File: config.mk
export PLATFORM = asap7
export DESIGN_NAME = cpu_status_responder
export DESIGN_NICKNAME = d
export VERILOG_FILES = /design/src/rtl/cpu_ctrl_pkg.sv /design/src/rtl/cpu_instr_fifo.sv /design/src/rtl/cpu_status_responder.sv
export SDC_FILE = /design/constraint.sdc
export NUM_CORES = 1
export LEC_CHECK = 0
export ABC_AREA = 0
export BUFFER_PORTS_ARGS = -buffer_cell BUFx2_ASAP7_75t_R
export CAP_MARGIN = 20
export CORE_ASPECT_RATIO = 0.5
export CORE_MARGIN = 2
export CORE_UTILIZATION = 40
export CORNER = BC
export CTS_CLUSTER_SIZE = 24
export DETAILED_ROUTE_END_ITERATION = 10
export GPL_TIMING_DRIVEN = 0
export PLACE_DENSITY_LB_ADDON = 0.25
export SYNTH_ARGS = -nofsm -noshare
export SYNTH_HDL_FRONTEND = slang
export SYNTH_SLANG_ARGS = --single-unit
File: constraint.sdc
# times in ps, capacitances in fF
create_clock -name clk -period 355 [get_ports clk]
set_input_delay 35.5 -clock clk [delete_from_list [all_inputs] [get_ports clk]]
set_output_delay 35.5 -clock clk [all_outputs]
set_load 2 [all_outputs]
File: src/rtl/cpu_ctrl_pkg.sv
// Shared constants for the CPU controller / datapath pair: control-word bit
// positions (y_k lives at ctrl[k-1]) and condition-word bit positions (x_k at cond[k-1]).
package cpu_ctrl_pkg;

  localparam int CTRL_W = 29;
  localparam int COND_W = 14;

  localparam int Y_CLR     = 0;
  localparam int Y_SET     = 1;
  localparam int Y_FETCH_A = 2;
  localparam int Y_FETCH_B = 3;
  localparam int Y_ADD     = 8;
  localparam int Y_SUB     = 9;
  localparam int Y_TOGGLE  = 10;
  localparam int Y_ALU_A   = 11;
  localparam int Y_ALU_B   = 13;
  localparam int Y_END     = 18;
  localparam int Y_ST_A    = 26;
  localparam int Y_ST_B    = 27;

  localparam int C_MODE   = 0;
  localparam int C_IRV    = 1;
  localparam int C_IR_LSB = 2;
  localparam int C_Z      = 10;
  localparam int C_C      = 11;
  localparam int C_N      = 12;
  localparam int C_V      = 13;

endpackage

File: src/rtl/cpu_instr_fifo.sv
// Byte-wide synchronous instruction FIFO. rdata always shows the head entry,
// so a pop takes it in the same cycle. A push is taken when not full, or when full with a pop in the same cycle.
module cpu_instr_fifo #(
  parameter int DEPTH = 4
) (
  input  logic       clk,
  input  logic       rst,
  input  logic       push,
  input  logic [7:0] wdata,
  input  logic       pop,
  output logic [7:0] rdata,
  output logic       full,
  output logic       empty
);

  localparam int AW = $clog2(DEPTH);

  logic [7:0]  mem_q [DEPTH];
  logic [AW-1:0] wr_ptr_q, wr_ptr_d;
  logic [AW-1:0] rd_ptr_q, rd_ptr_d;
  logic [AW:0]   count_q, count_d;
  logic          push_en, pop_en;

  assign full    = (count_q == (AW+1)'(DEPTH));
  assign empty   = (count_q == '0);
  assign pop_en  = pop && !empty;
  assign push_en = push && (!full || pop_en);
  assign rdata   = mem_q[rd_ptr_q];

  always_comb begin
    wr_ptr_d = wr_ptr_q;
    rd_ptr_d = rd_ptr_q;
    count_d  = count_q;
    if (push_en) wr_ptr_d = wr_ptr_q + AW'(1);
    if (pop_en)  rd_ptr_d = rd_ptr_q + AW'(1);
    if (push_en && !pop_en) count_d = count_q + (AW+1)'(1);
    else if (pop_en && !push_en) count_d = count_q - (AW+1)'(1);
  end

  always_ff @(posedge clk or posedge rst) begin
    if (rst) begin
      wr_ptr_q <= '0;
      rd_ptr_q <= '0;
      count_q  <= '0;
    end else begin
      wr_ptr_q <= wr_ptr_d;
      rd_ptr_q <= rd_ptr_d;
      count_q  <= count_d;
    end
  end

  // Storage carries no reset; the pointers alone define what is valid.
  always_ff @(posedge clk) begin
    if (push_en) mem_q[wr_ptr_q] <= wdata;
  end

endmodule

File: src/rtl/cpu_status_responder.sv
// Datapath side of the CPU control loop: decodes the controller's y-word and
// returns the x-word from registered IR, accumulator flags and mode state.
module cpu_status_responder
  import cpu_ctrl_pkg::*;
#(
  parameter int FIFO_DEPTH = 4,
  parameter int CNT_W      = 16
) (
  input  logic              clk,
  input  logic              rst,
  input  logic [CTRL_W-1:0] ctrl,
  input  logic              in_valid,
  input  logic [7:0]        in_data,
  output logic              in_ready,
  output logic [COND_W-1:0] cond,
  output logic [7:0]        acc_out,
  output logic              out_valid,
  output logic [CNT_W-1:0]  retired,
  output logic [CNT_W-1:0]  stalls
);

  logic fetch, end_op, alu_en, store;
  logic fifo_full, fifo_empty;
  logic [7:0] fifo_rdata;
  logic unused_ctrl;

  logic [7:0]       ir_q, ir_d, acc_q, acc_d, acc_out_q, acc_out_d;
  logic             ir_valid_q, ir_valid_d, mode_q, mode_d, out_valid_q, out_valid_d;
  logic             z_q, z_d, c_q, c_d, n_q, n_d, v_q, v_d;
  logic [CNT_W-1:0] retired_q, retired_d, stalls_q, stalls_d;
  logic [8:0]       sum, diff;

  assign fetch  = ctrl[Y_FETCH_A] && ctrl[Y_FETCH_B];
  assign end_op = ctrl[Y_END];
  assign alu_en = ctrl[Y_ALU_A] && ctrl[Y_ALU_B];
  assign store  = ctrl[Y_ST_A] && ctrl[Y_ST_B];
  assign unused_ctrl = ^ctrl;

  // Handshake: a byte is transferred on a posedge where in_valid && in_ready;
  // in_ready is registered (!full) and never depends on in_valid or ctrl.
  assign in_ready = !fifo_full;

  cpu_instr_fifo #(.DEPTH(FIFO_DEPTH)) u_fifo (
    .clk   (clk),
    .rst   (rst),
    .push  (in_valid && in_ready),
    .wdata (in_data),
    .pop   (fetch),
    .rdata (fifo_rdata),
    .full  (fifo_full),
    .empty (fifo_empty)
  );

  assign sum  = {1'b0, acc_q} + {1'b0, ir_q};
  assign diff = {1'b0, acc_q} - {1'b0, ir_q};

  always_comb begin
    ir_d        = ir_q;
    ir_valid_d  = ir_valid_q;
    acc_d       = acc_q;
    z_d         = z_q;
    c_d         = c_q;
    n_d         = n_q;
    v_d         = v_q;
    mode_d      = mode_q;
    retired_d   = retired_q;
    stalls_d    = stalls_q;
    acc_out_d   = acc_out_q;
    out_valid_d = store;

    if (store) acc_out_d = acc_q;

    if (alu_en && ctrl[Y_ADD]) begin
      acc_d = sum[7:0];
      c_d   = sum[8];
      v_d   = (acc_q[7] == ir_q[7]) && (sum[7] != acc_q[7]);
      z_d   = (sum[7:0] == 8'h00);
      n_d   = sum[7];
    end else if (alu_en && ctrl[Y_SUB]) begin
      acc_d = diff[7:0];
      c_d   = diff[8];
      v_d   = (acc_q[7] != ir_q[7]) && (diff[7] != acc_q[7]);
      z_d   = (diff[7:0] == 8'h00);
      n_d   = diff[7];
    end

    if (ctrl[Y_CLR])         mode_d = 1'b0;
    else if (ctrl[Y_SET])    mode_d = 1'b1;
    else if (ctrl[Y_TOGGLE]) mode_d = !mode_q;

    // A fetch decides ir_valid even when the instruction also ends this cycle.
    if (fetch) begin
      if (fifo_empty) begin
        ir_valid_d = 1'b0;
        stalls_d   = stalls_q + CNT_W'(1);
      end else begin
        ir_d       = fifo_rdata;
        ir_valid_d = 1'b1;
      end
    end else if (end_op) begin
      ir_valid_d = 1'b0;
    end
    if (end_op) retired_d = retired_q + CNT_W'(1);
  end

  always_ff @(posedge clk or posedge rst) begin
    if (rst) begin
      ir_q        <= '0;
      ir_valid_q  <= 1'b0;
      acc_q       <= '0;
      z_q         <= 1'b0;
      c_q         <= 1'b0;
      n_q         <= 1'b0;
      v_q         <= 1'b0;
      mode_q      <= 1'b0;
      retired_q   <= '0;
      stalls_q    <= '0;
      acc_out_q   <= '0;
      out_valid_q <= 1'b0;
    end else begin
      ir_q        <= ir_d;
      ir_valid_q  <= ir_valid_d;
      acc_q       <= acc_d;
      z_q         <= z_d;
      c_q         <= c_d;
      n_q         <= n_d;
      v_q         <= v_d;
      mode_q      <= mode_d;
      retired_q   <= retired_d;
      stalls_q    <= stalls_d;
      acc_out_q   <= acc_out_d;
      out_valid_q <= out_valid_d;
    end
  end

  always_comb begin
    cond                       = '0;
    cond[C_MODE]               = mode_q;
    cond[C_IRV]                = ir_valid_q;
    cond[C_IR_LSB +: 8]        = ir_q;
    cond[C_Z]                  = z_q;
    cond[C_C]                  = c_q;
    cond[C_N]                  = n_q;
    cond[C_V]                  = v_q;
  end

  assign acc_out   = acc_out_q;
  assign out_valid = out_valid_q;
  assign retired   = retired_q;
  assign stalls    = stalls_q;

endmodule

==> results of run 1 <==
-- sequential cells by signal, indices dropped and copies added, names as in the netlist, 2 cells and up --
signal	count
u_fifo.wr_ptr_q	2
u_fifo.rd_ptr_q	2
acc_out	8
u_fifo.mem_q	32
acc_q	8
stalls	16
u_fifo.count_q	3
retired	16
ir_q	8
-- worst paths after layout --
path                          start         end  slack [ps]  depth (start not counted)
hold / removal                  rst  stalls[15]           6                          3
setup reg to reg           acc_q[1]         z_q          65                          9
max in group asynchronous       rst    acc_q[6]         283                          4
min in group clk            ctrl[9]         c_q           6                          3
setup / recovery           acc_q[1]         z_q          65                          9
hold reg to reg                 c_q         c_q          39                          1
-- worst register-to-register path, delay by kind of cell (launching register included) --
family / cells / stage delay (ps)
adder cells (fa/ha/maj): 3 / 84
AND/OR/NAND/NOR: 3 / 72
flip-flops: 1 / 53
buffers and inverters: 2 / 50
XOR/XNOR: 1 / 21
-- kinds of logic after synthesis --
kind of cell | after synthesis
simple gates | 173
compound gates | 131
buf+inv | 106
flops | 101
xor+xnor | 58
fa+ha+maj | 7
other cells | 1
-- layout make-up --
type                       instances  share of cell area
buffer                            34              0.0256
clock buffer                      10              0.0140
clock inverter                     6              0.0151
inverter                          72              0.0327
multi-input combinational        369               0.422
sequential                       101               0.366
tap                               72              0.0217
tie                               69              0.0312
timing repair buffer              91              0.0710
-- placed cells by master (no fill, tap or decap), types with 24 or more instances in the layout --
| cell type | Yosys | layout |
|---|---|---|
| AND2x2 | 44 | 44 |
| AO21x1 | 54 | 54 |
| BUFx2 | 34 | 124 |
| DFFASRHQNx1 | 69 | 69 |
| DFFHQNx1 | 32 | 32 |
| INVx1 | 72 | 71 |
| NAND2x1 | 24 | 24 |
| NOR2x1 | 48 | 48 |
| TIEHIx1 | 1 | 69 |
| XNOR2x2 | 50 | 50 |
-- layer usage --
metal | up-vias | part of all wire
M1 | 2141 | -
M2 | 2985 | 0.44
M3 | 233 | 0.45
M4 | 68 | 0.075
M5 | 0 | 0.034
M6 | 0 | 0
M7 | - | 0
-- per-stage QoR --
| stage | hold WS (ps) | setup WS (ps) | cell area, sq um | cells | utilization |
|---|---|---|---|---|---|
| 2_1_floorplan | 37.2 | 83.7 | 85.1 | 645 | - |
| 3_3_place_gp | 38.8 | 67.3 | 92.8 | 795 | 0.473 |
| 3_5_place_dp | 38.8 | 68.4 | 93.2 | 796 | 0.475 |
| 4_1_cts | 5.13 | 65.1 | 96.9 | 824 | 0.493 |
| 5_1_grt | 4.15 | 56.6 | 96.9 | 824 | 0.493 |
| 6_report | 5.69 | 64.8 | 96.9 | 824 | 0.493 |
-- power groups by stage --
stage | clock [mW] | sequential, mW | combinational (mW)
2_1_floorplan | 0 | 0.860 | 1.33
3_3_place_gp | 0 | 0.877 | 1.53
3_5_place_dp | 0 | 0.877 | 1.54
4_1_cts | 0.315 | 0.862 | 1.55
5_1_grt | 0.328 | 0.875 | 1.62
6_report | 0.308 | 0.861 | 1.54
-- repair_timing --
| action | CTS | global route |
|---|---|---|
| hold endpoints to repair | 36 | 0 |
| resized for setup | 0 | 0 |
| hold buffers | 12 | 0 |
==> results.md, run 1 <==
- H-tree Lvls: 3
- Largest cells by area after synthesis: DFFASRHQNx1, DFFHQNx1, XNOR2x2
- Clock Path Buffers: 2
- Arrival time at the worst endpoint: 332 ps
- Chip width: 24.3 microns
- Combinational power share: 0.569
- Top cell type's share of synthesized area: 0.319
- Largest area contributor in the netlist: DFFASRHQNx1
- Crit path launch type: flop
- Critical path's slowest cell: DFFASRHQNx1
- Initial core utilization: 0.418
- Compound-Gate Fraction of Synth Area: 0.180
- Via density per instance: ~6.6
- Most common cell in the synthesized netlist: INVx1
- GR Util M2: 0.141
- Clk Latency, worst-skew pair: between 50 and 60 ps
- Crit-path cells: BUFx2, INVx1, FAx1, MAJx2, MAJx2, XNOR2x2, AND5x1, AND5x1, OR3x1
- DR WL/cell: roughly 1.9 microns
- Crit path buf inv count: 2
- Synthesized-area fraction occupied by adder cells: 0.0130
- Worst Path Max Fanout: 6
- Worst endpoint required time: 396 ps
- Core Box Area: around 200 sq um
- Outcome: finished clean
- Seq pwr share: 0.318
- Skew final: 5.72 ps
- Lkg Pwr: 52.4 nW
- Syn Area/Cell: around 0.14 sq um
- # rows: 36
- Psw: 1.06 mW
- WL M2: 690 microns
- RSZ-0062 raised after global routing: false
- Mapped Cells: 577
- Port bufs: 78
- CTS Buf Count: 9
- Nets: 789
- Sw Ratio: 0.392
- Die Y: 14.1 microns
- GP Congestion: 0.549
- Power per Cell Area: 28000 mW/mm^2
- First-pass GRT wire length: 2540 microns
- Iter 0 DRT Violations: 135
- Slew HR: 0.654
- CTS tree: built
- Detailed-placement wirelength estimate: 1220 microns
- Fillers: around 1.0k
- #FFs+latches synth: 101
- CP max stage delay: 53 ps
- Maximum clock frequency: 3.45 GHz
- Multi-input logic area: 40.9 sq um
- Post-synth ARST share: 0.683
- Share of layout cells above drive strength 1: 0.379
- Setup violations, final: 0
- CP Class: reg -> reg
- Worst Tran Pin Value: 111 ps
- Clk slew on worst S/H paths: 28 ps
- M4 wire len: 118 microns
- Peak supply drop: 6.85 mV
- Vias in the first global route: 4914
- Commonest cells post-synth: INVx1, DFFASRHQNx1, AO21x1
- Fin. max-slew vios: 0
- Largest family of logic cells by synthesized area: simple AND/OR/NAND/NOR gates
- Sequential cell area: between 30 and 40 sq um
- CTS root buf: BUFx4
- Library cells used by synthesis: 37
- CTS Sinks: between 100 and 150
- Drt drc: 0
- Tot Pwr: approximately 2.7 mW
- Final min period: a little under 300 ps
- Pre-Repair DR Iteration Count: 4
- Crit. End Element: flop
- Simple-gate area share of the yosys netlist: 0.192
- Setup_tns: 0 ps
- Gr busiest metal: M2
- IO Count: 96
- Xor/xnor share of the synthesized area: 0.114
- Ant. Diodes: 0
- Final WL: 1580 microns
- Final hold viol count: 0
- Synth Flop Type: DFFASRHQNx1
- Post-CTS Setup Bufs: 0
- Crit path max-delay family: adder cells
- Area growth syn-to-layout: 18.0%
- WL M3: 716 microns
- YS warnings: 1
- Final ANT Viol Nets: 0
- Proportion of power drawn by the clock network: 0.114
- Post-Syn Area: 82.1 sq um
- Die ar.: between 300 and 400 sq um
- GR M3 Demand/Resource: 0.105
- Total number of vias: 5427
- Worst Hold Class: in -> async
- Gr usage total: 0.0571
- Max Cap Viol: 0
- Pin count of the biggest net entering global routing: 42
- M4 global-route usage: 0.0186
- Internal power: 1.65 mW
- Fin crit share: 0.818
- Seq/Total Area, Yosys: 0.432
- Grt ovf: 0
No activity file was read; power rests on OpenSTA's default activity.
==> inputs of run 2 (changes only) <==
Settings changed: ABC_AREA 0 to 1.
Clock period 355 ps to 280 ps, I/O delays scaled along.
==> results.md, run 2 <==
- Setup violations, final: 0 (unchanged)
- Synthesized-area fraction occupied by adder cells: 0.00632 (-0.00665)
- Final hold viol count: 0 (unchanged)
- GP Congestion: 0.546 (-0.58%)
- Final min period: 241 ps (-49.0 ps)
- Gr busiest metal: M2
- IO Count: 96 (unchanged)
- Clk Latency, worst-skew pair: 52 ps (-2 ps)
- Vias in the first global route: 5224 (+6.3%)
- Simple-gate area share of the yosys netlist: 0.212 (+0.0201)
- Largest area contributor in the netlist: DFFASRHQNx1
- Fin. max-slew vios: 0 (unchanged)
- Xor/xnor share of the synthesized area: 0.0941 (-0.0196)
- Register with the most flip-flops: u_fifo.mem_q
- Crit path launch type: flop
- Most common cell in the synthesized netlist: INVx1
- Crit. End Element: flop
- Maximum clock frequency: 4.15 GHz (+20%)
- Die Y: 14.3 microns (+1.4%)
- Grt ovf: 0 (unchanged)
- Compound-Gate Fraction of Synth Area: 0.183 (+0.00262)
- Top cell type's share of synthesized area: 0.306 (-0.0123)
- Chip width: 24.7 microns (+1.7%)
- Multi-input logic area: 42.3 sq um (+3.3%)
- Commonest cells after routing, fill and taps aside: BUFx2, INVx1, NOR2x1, DFFASRHQNx1, TIEHIx1
- Lkg Pwr: 55.1 nW (+5.2%)
- Clock Path Buffers: 2 (unchanged)
- Largest family of logic cells by synthesized area: simple AND/OR/NAND/NOR gates
- Commonest cells post-synth: INVx1, NOR2x1, DFFASRHQNx1
- Syn Area/Cell: 0.136 sq um (-4.1%)
- # rows: 37 (+2.8%)
- Nets: 846 (+7.2%)
- Worst Hold Class: in -> reg
- GR M3 Demand/Resource: 0.111 (+0.00625)
- Total number of vias: 5453 (+0.48%)
- Detailed-placement wirelength estimate: 1270 microns (+4.1%)
- Power per Cell Area: 34000 mW/mm^2 (+21%)
- Port bufs: 78 (unchanged)
- Post-CTS Setup Bufs: 0 (unchanged)
- Sequential cell area: 35.5 sq um (unchanged)
- Max FFs per register: 32 (unchanged)
- CTS Buf Count: 9 (unchanged)
- Worst reg2reg setup slack: 39 ps (-26 ps)
- CP Class: reg -> reg
- Skew final: 4.29 ps (-1.43 ps)
- Commonest non-fill, non-tap cell in the layout: BUFx2
- Synth Flop Type: DFFASRHQNx1
- Die ar.: 353 sq um (+3.1%)
- Pre-Repair DR Iteration Count: 3 (-1)
- Gr usage total: 0.0558 (-0.00127)
- Mapped Cells: 626 (+8.5%)
- Final WL: 1600 microns (+1.0%)
- Clk slew on worst S/H paths: 25 ps (-2 ps)
- YS warnings: 1 (unchanged)
- Area growth syn-to-layout: 18.1% (about the same)
- Worst endpoint required time: 319 ps (-78 ps)
- Share of layout cells above drive strength 1: 0.333 (-0.0465)
- Ant. Diodes: 0 (unchanged)
- Worst Tran Pin Value: 66.9 ps (-43.9 ps)
- CTS tree: built
- Peak supply drop: 7.27 mV (+6.1%)
- Iter 0 DRT Violations: 114 (-16%)
- Hold_ws: 3.71 ps (-1.98 ps)
- Via density per instance: 6.18 (-6.2%)
- Initial core utilization: 0.415 (-0.00274)
- #FFs+latches synth: 101 (unchanged)
- Drt drc: 0 (unchanged)
- Fillers: 1085 (+4.3%)
- Slew HR: 0.791 (+0.137)
- Final ANT Viol Nets: 0 (unchanged)
- Worst Path Max Fanout: 5 (-1)
- CTS Sinks: 101 (unchanged)
- CTS root buf: BUFx4
- Pin count of the biggest net entering global routing: 30 (-29%)
- Largest cells by area after synthesis: DFFASRHQNx1, DFFHQNx1, XOR2x2
- Arrival time at the worst endpoint: 280 ps (-52 ps)
- Post-Syn Area: 85.4 sq um (+4.0%)
- GR Util M2: 0.124 (-0.0171)
- Post-synth ARST share: 0.683 (unchanged)
- Final design utilization: 0.490 (-0.00308)
- Outcome: finished clean
- M4 global-route usage: 0.0193 (+0.000743)
- H-tree Lvls: 3 (unchanged)
- Setup_tns: 0 ps (unchanged)
- DR WL/cell: 1.81 microns (-5.7%)
- Max Cap Viol: 0 (unchanged)
- First-pass GRT wire length: 2580 microns (+1.4%)
- Fin crit share: 0.861 (+0.0439)
- Library cells used by synthesis: 39 (+5.4%)
- RSZ-0062 raised after global routing: false
- Core Box Area: 206 sq um (+4.7%)
- Seq/Total Area, Yosys: 0.416 (-0.0167)
==> run 2: cell count changes after synthesis, sizes merged, moves of 7 or more <==
cell and change:
OR3 -16, AND2 -26, OR2 -7, AND3 +9
OA21 +14, XOR2 +37, AOI21 +13, XNOR2 -45
INV +32, NOR2 +29, NAND2 +38
==> run 2: final cells by class <==
cell class                      instances  share of cell area
Sequential cell                       101               0.352
Tap cell                               74              0.0214
Timing Repair Buffer                   99              0.0765
Clock buffer                           11              0.0178
Buffer                                 28              0.0281
Multi-Input combinational cell        392               0.419
Clock inverter                          5             0.00752
Inverter                              104              0.0473
Tie cell                               69              0.0299
==> run 2: stage by stage <==
stage               instances  setup WS [ps]  area [sq um]  power (mW)
finish                    883           38.8           101        3.43
global route              883           27.3           101        3.57
CTS                       881           38.2           101        3.45
detailed placement        848           42.1          96.9        3.05
global placement          846           44.3          96.2        3.03
floorplan                 694           54.1          88.4        2.78
==> run 2: worst max-delay path, cell delays in order (launching register included) <==
cell and delay, ps:
DFFASRHQNx1 59, INVx1 33, FAx1 17, BUFx2 25, INVx1 10, NAND2x1 8, AOI21x1 14, NAND2x1 11
AOI21x1 11, NAND2x1 9, NOR3x1 9, AOI21x1 9, AOI21x1 11
==> run 2: per-layer routing <==
layer	part of all wire	wire [microns]
M3	0.48	767
M7	0	0
M2	0.41	653
M4	0.069	110
M5	0.039	62
M6	0	0
==> run 2: worst paths after layout <==
path / from / to / cells past startpoint
max: ir_q[1] / z_q / 12
min: in_data[2] / u_fifo.mem_q[3][2] / 3
max reg2reg: ir_q[1] / z_q / 12
min reg2reg: retired[9] / retired[9] / 1
max in group asynchronous: rst / retired[12] / 6
min in group asynchronous: rst / stalls[3] / 4
==> run 2: cells by family (layout without fill, tap and decap cells) <==
kind of cell | count (synthesis) | in the layout
other cells | 1 | 69
fa+ha+maj | 3 | 3
buf+inv | 132 | 247
xor+xnor | 50 | 50
compound gates | 148 | 148
simple gates | 191 | 191
flops | 101 | 101
==> run 2: report_power, final <==
part	switching (mW)	leakage (nW)	internal [mW]
registers	0.184	12.6	0.841
clock network	0.210	2.04	0.189
logic	1.03	40.5	0.971
total	1.43	55.1	2.00
==> run 2: what timing repair did <==
item,in CTS,in global routing
hold endpoints to repair,50,2
resized for setup,0,0
hold buffers,17,2
==> inputs of run 3 (changes only) <==
Settings changed: RECOVER_POWER set to 25.
==> results.md, run 3 (synthesis results as in run 2) <==
- Nets: 846 (unchanged)
- Worst endpoint required time: 319 ps (about the same)
- Clock Path Buffers: 2 (unchanged)
- Final hold viol count: 0 (unchanged)
- Lkg Pwr: 54.5 nW (-1.1%)
- Fin. max-slew vios: 0 (unchanged)
- CTS Sinks: 101 (unchanged)
- CP Class: reg -> reg
- H-tree Lvls: 3 (unchanged)
- # rows: 37 (unchanged)
- Skew final: 4.48 ps (+0.192 ps)
- Register with the most flip-flops: u_fifo.mem_q
- Via density per instance: 6.17 (about the same)
- Critical path's slowest cell: DFFASRHQNx1
- IO Count: 96 (unchanged)
- Chip width: 24.7 microns (unchanged)
- First-pass GRT wire length: 2580 microns (unchanged)
- Setup_tns: 0 ps (unchanged)
- Peak supply drop: 7.26 mV (-0.12%)
- Power per Cell Area: 34100 mW/mm^2 (+0.41%)
- DR WL/cell: 1.81 microns (unchanged)
- Gr usage total: 0.0558 (unchanged)
- Core Box Area: 206 sq um (unchanged)
- Maximum clock frequency: 4.15 GHz (about the same)
- Final min period: 241 ps (unchanged)
- Area growth syn-to-layout: 17.5%
- Post-Place Setup Slack: 42.1 ps (unchanged)
- Die ar.: 353 sq um (unchanged)
- CTS tree: built
- Commonest cells after routing, fill and taps aside: BUFx2, INVx1, NOR2x1, DFFASRHQNx1, TIEHIx1
- Ant. Diodes: 0 (unchanged)
- Crit-path cells: INVx1, FAx1, BUFx2, INVx1, NAND2x1, AOI21x1, NAND2x1, AOI21x1, NAND2x1, NOR3x1, AOI21x1, AOI21x1
- CP most frequent cell: AOI21x1
- Max FFs per register: 32 (unchanged)
- Crit. End Element: flop
- M4 wire len: 112 microns (+1.8%)
- Worst Path Max Fanout: 5 (unchanged)
- Die Y: 14.3 microns (unchanged)
- Setup WS post-layout: 38.8 ps (unchanged)
- Final WL: 1600 microns (unchanged)
- Max Cap Viol: 0 (unchanged)
- Worst Tran Pin Value: 107 ps (+40.1 ps)
- Post-CTS Setup Bufs: 0 (unchanged)
- Clk slew on worst S/H paths: 26 ps (about the same)
- Fin crit share: 0.861 (unchanged)
- Crit path launch type: flop
- CTS root buf: BUFx4
- Hold buffers post-CTS: 17 (unchanged)
- Initial core utilization: 0.415 (unchanged)
- Slew HR: 0.665 (-0.125)
- Share of layout cells above drive strength 1: 0.331 (-0.00124)
- Total number of vias: 5448 (-0.092%)
- Pin count of the biggest net entering global routing: 30 (unchanged)
- Clk Latency, worst-skew pair: 52 ps (about the same)
- Hold_ws: 3.66 ps (-0.0445 ps)
- GP Congestion: 0.546 (unchanged)
- Pre-Repair DR Iteration Count: 3 (unchanged)
- Port bufs: 78 (unchanged)
- WL M2: 651 microns (-0.31%)
- WL M3: 768 microns (+0.13%)
- Arrival time at the worst endpoint: 280 ps (about the same)
- Outcome: finished clean
- Detailed-placement wirelength estimate: 1270 microns (unchanged)
- Iter 0 DRT Violations: 116 (+1.8%)
- CTS Buf Count: 9 (unchanged)
- RSZ-0062 raised after global routing: false
- Final ANT Viol Nets: 0 (unchanged)
- Grt ovf: 0 (unchanged)
- CP max stage delay: 59 ps (about the same)
- Commonest non-fill, non-tap cell in the layout: BUFx2
- Worst Hold Class: in -> reg
- Setup violations, final: 0 (unchanged)
- Post-CTS resize count: 0 (unchanged)
- Drt drc: 0 (unchanged)
- Final design utilization: 0.488 (-0.00248)
- Vias in the first global route: 5224 (unchanged)
run 3: cell count changes in the layout (fill, tap and decap cells not counted):
cell / delta
BUFx16f: -2
INVx1: +1
INVx2: -1
BUFx2: +2
run 3: per-stage QoR:
| step | cell area, sq um | power [mW] | cells |
|---|---|---|---|
| finish | 100 | 3.42 | 883 |
| global route | 100 | 3.56 | 883 |
| CTS | 101 | 3.45 | 881 |
| detailed placement | 96.9 | 3.05 | 848 |
| global placement | 96.2 | 3.03 | 846 |
| floorplan | 88.4 | 2.78 | 694 |
run 3: critical path: cells and delay by family (launching register included):
family,cells,cell delay [ps]
flops,1,59
fa+ha+maj,1,17
compound gates,4,45
simple gates,4,37
buf+inv,3,68
run 3: where the power goes:
| part | switching, mW | leakage [nW] | internal (mW) |
|---|---|---|---|
| logic | 1.03 | 39.9 | 0.969 |
| clock network | 0.211 | 2.04 | 0.189 |
| registers | 0.184 | 12.6 | 0.842 |
run 3: layout make-up:
cell class	count	area (sq um)
Timing Repair Buffer	99	7.22
Sequential cell	101	35.5
Fill cell	1091	105
Buffer	28	2.83
Tie cell	69	3.02
Clock inverter	5	0.758
Clock buffer	11	1.79
Tap cell	74	2.16
Multi-Input combinational cell	392	42.3
Inverter	104	4.75
run 3: routing by layer:
layer | share of wire | vias up | global-route usage
M7 | 0 | - | 0
M3 | 0.48 | 208 | 0.111
M2 | 0.41 | 2936 | 0.124
M4 | 0.070 | 68 | 0.0193
M6 | 0 | 0 | 0
M1 | - | 2236 | -
M5 | 0.039 | 0 | 0.0182
run 3: final timing paths:
path / end / depth (start not counted) / start / slack, ps
max: z_q / 12 / ir_q[1] / 39
min: u_fifo.mem_q[3][2] / 3 / in_data[2] / 4
max reg2reg: z_q / 12 / ir_q[1] / 39
min reg2reg: retired[9] / 1 / retired[9] / 40
max in group asynchronous: retired[12] / 6 / rst / 118
min in group asynchronous: stalls[3] / 4 / rst / 19
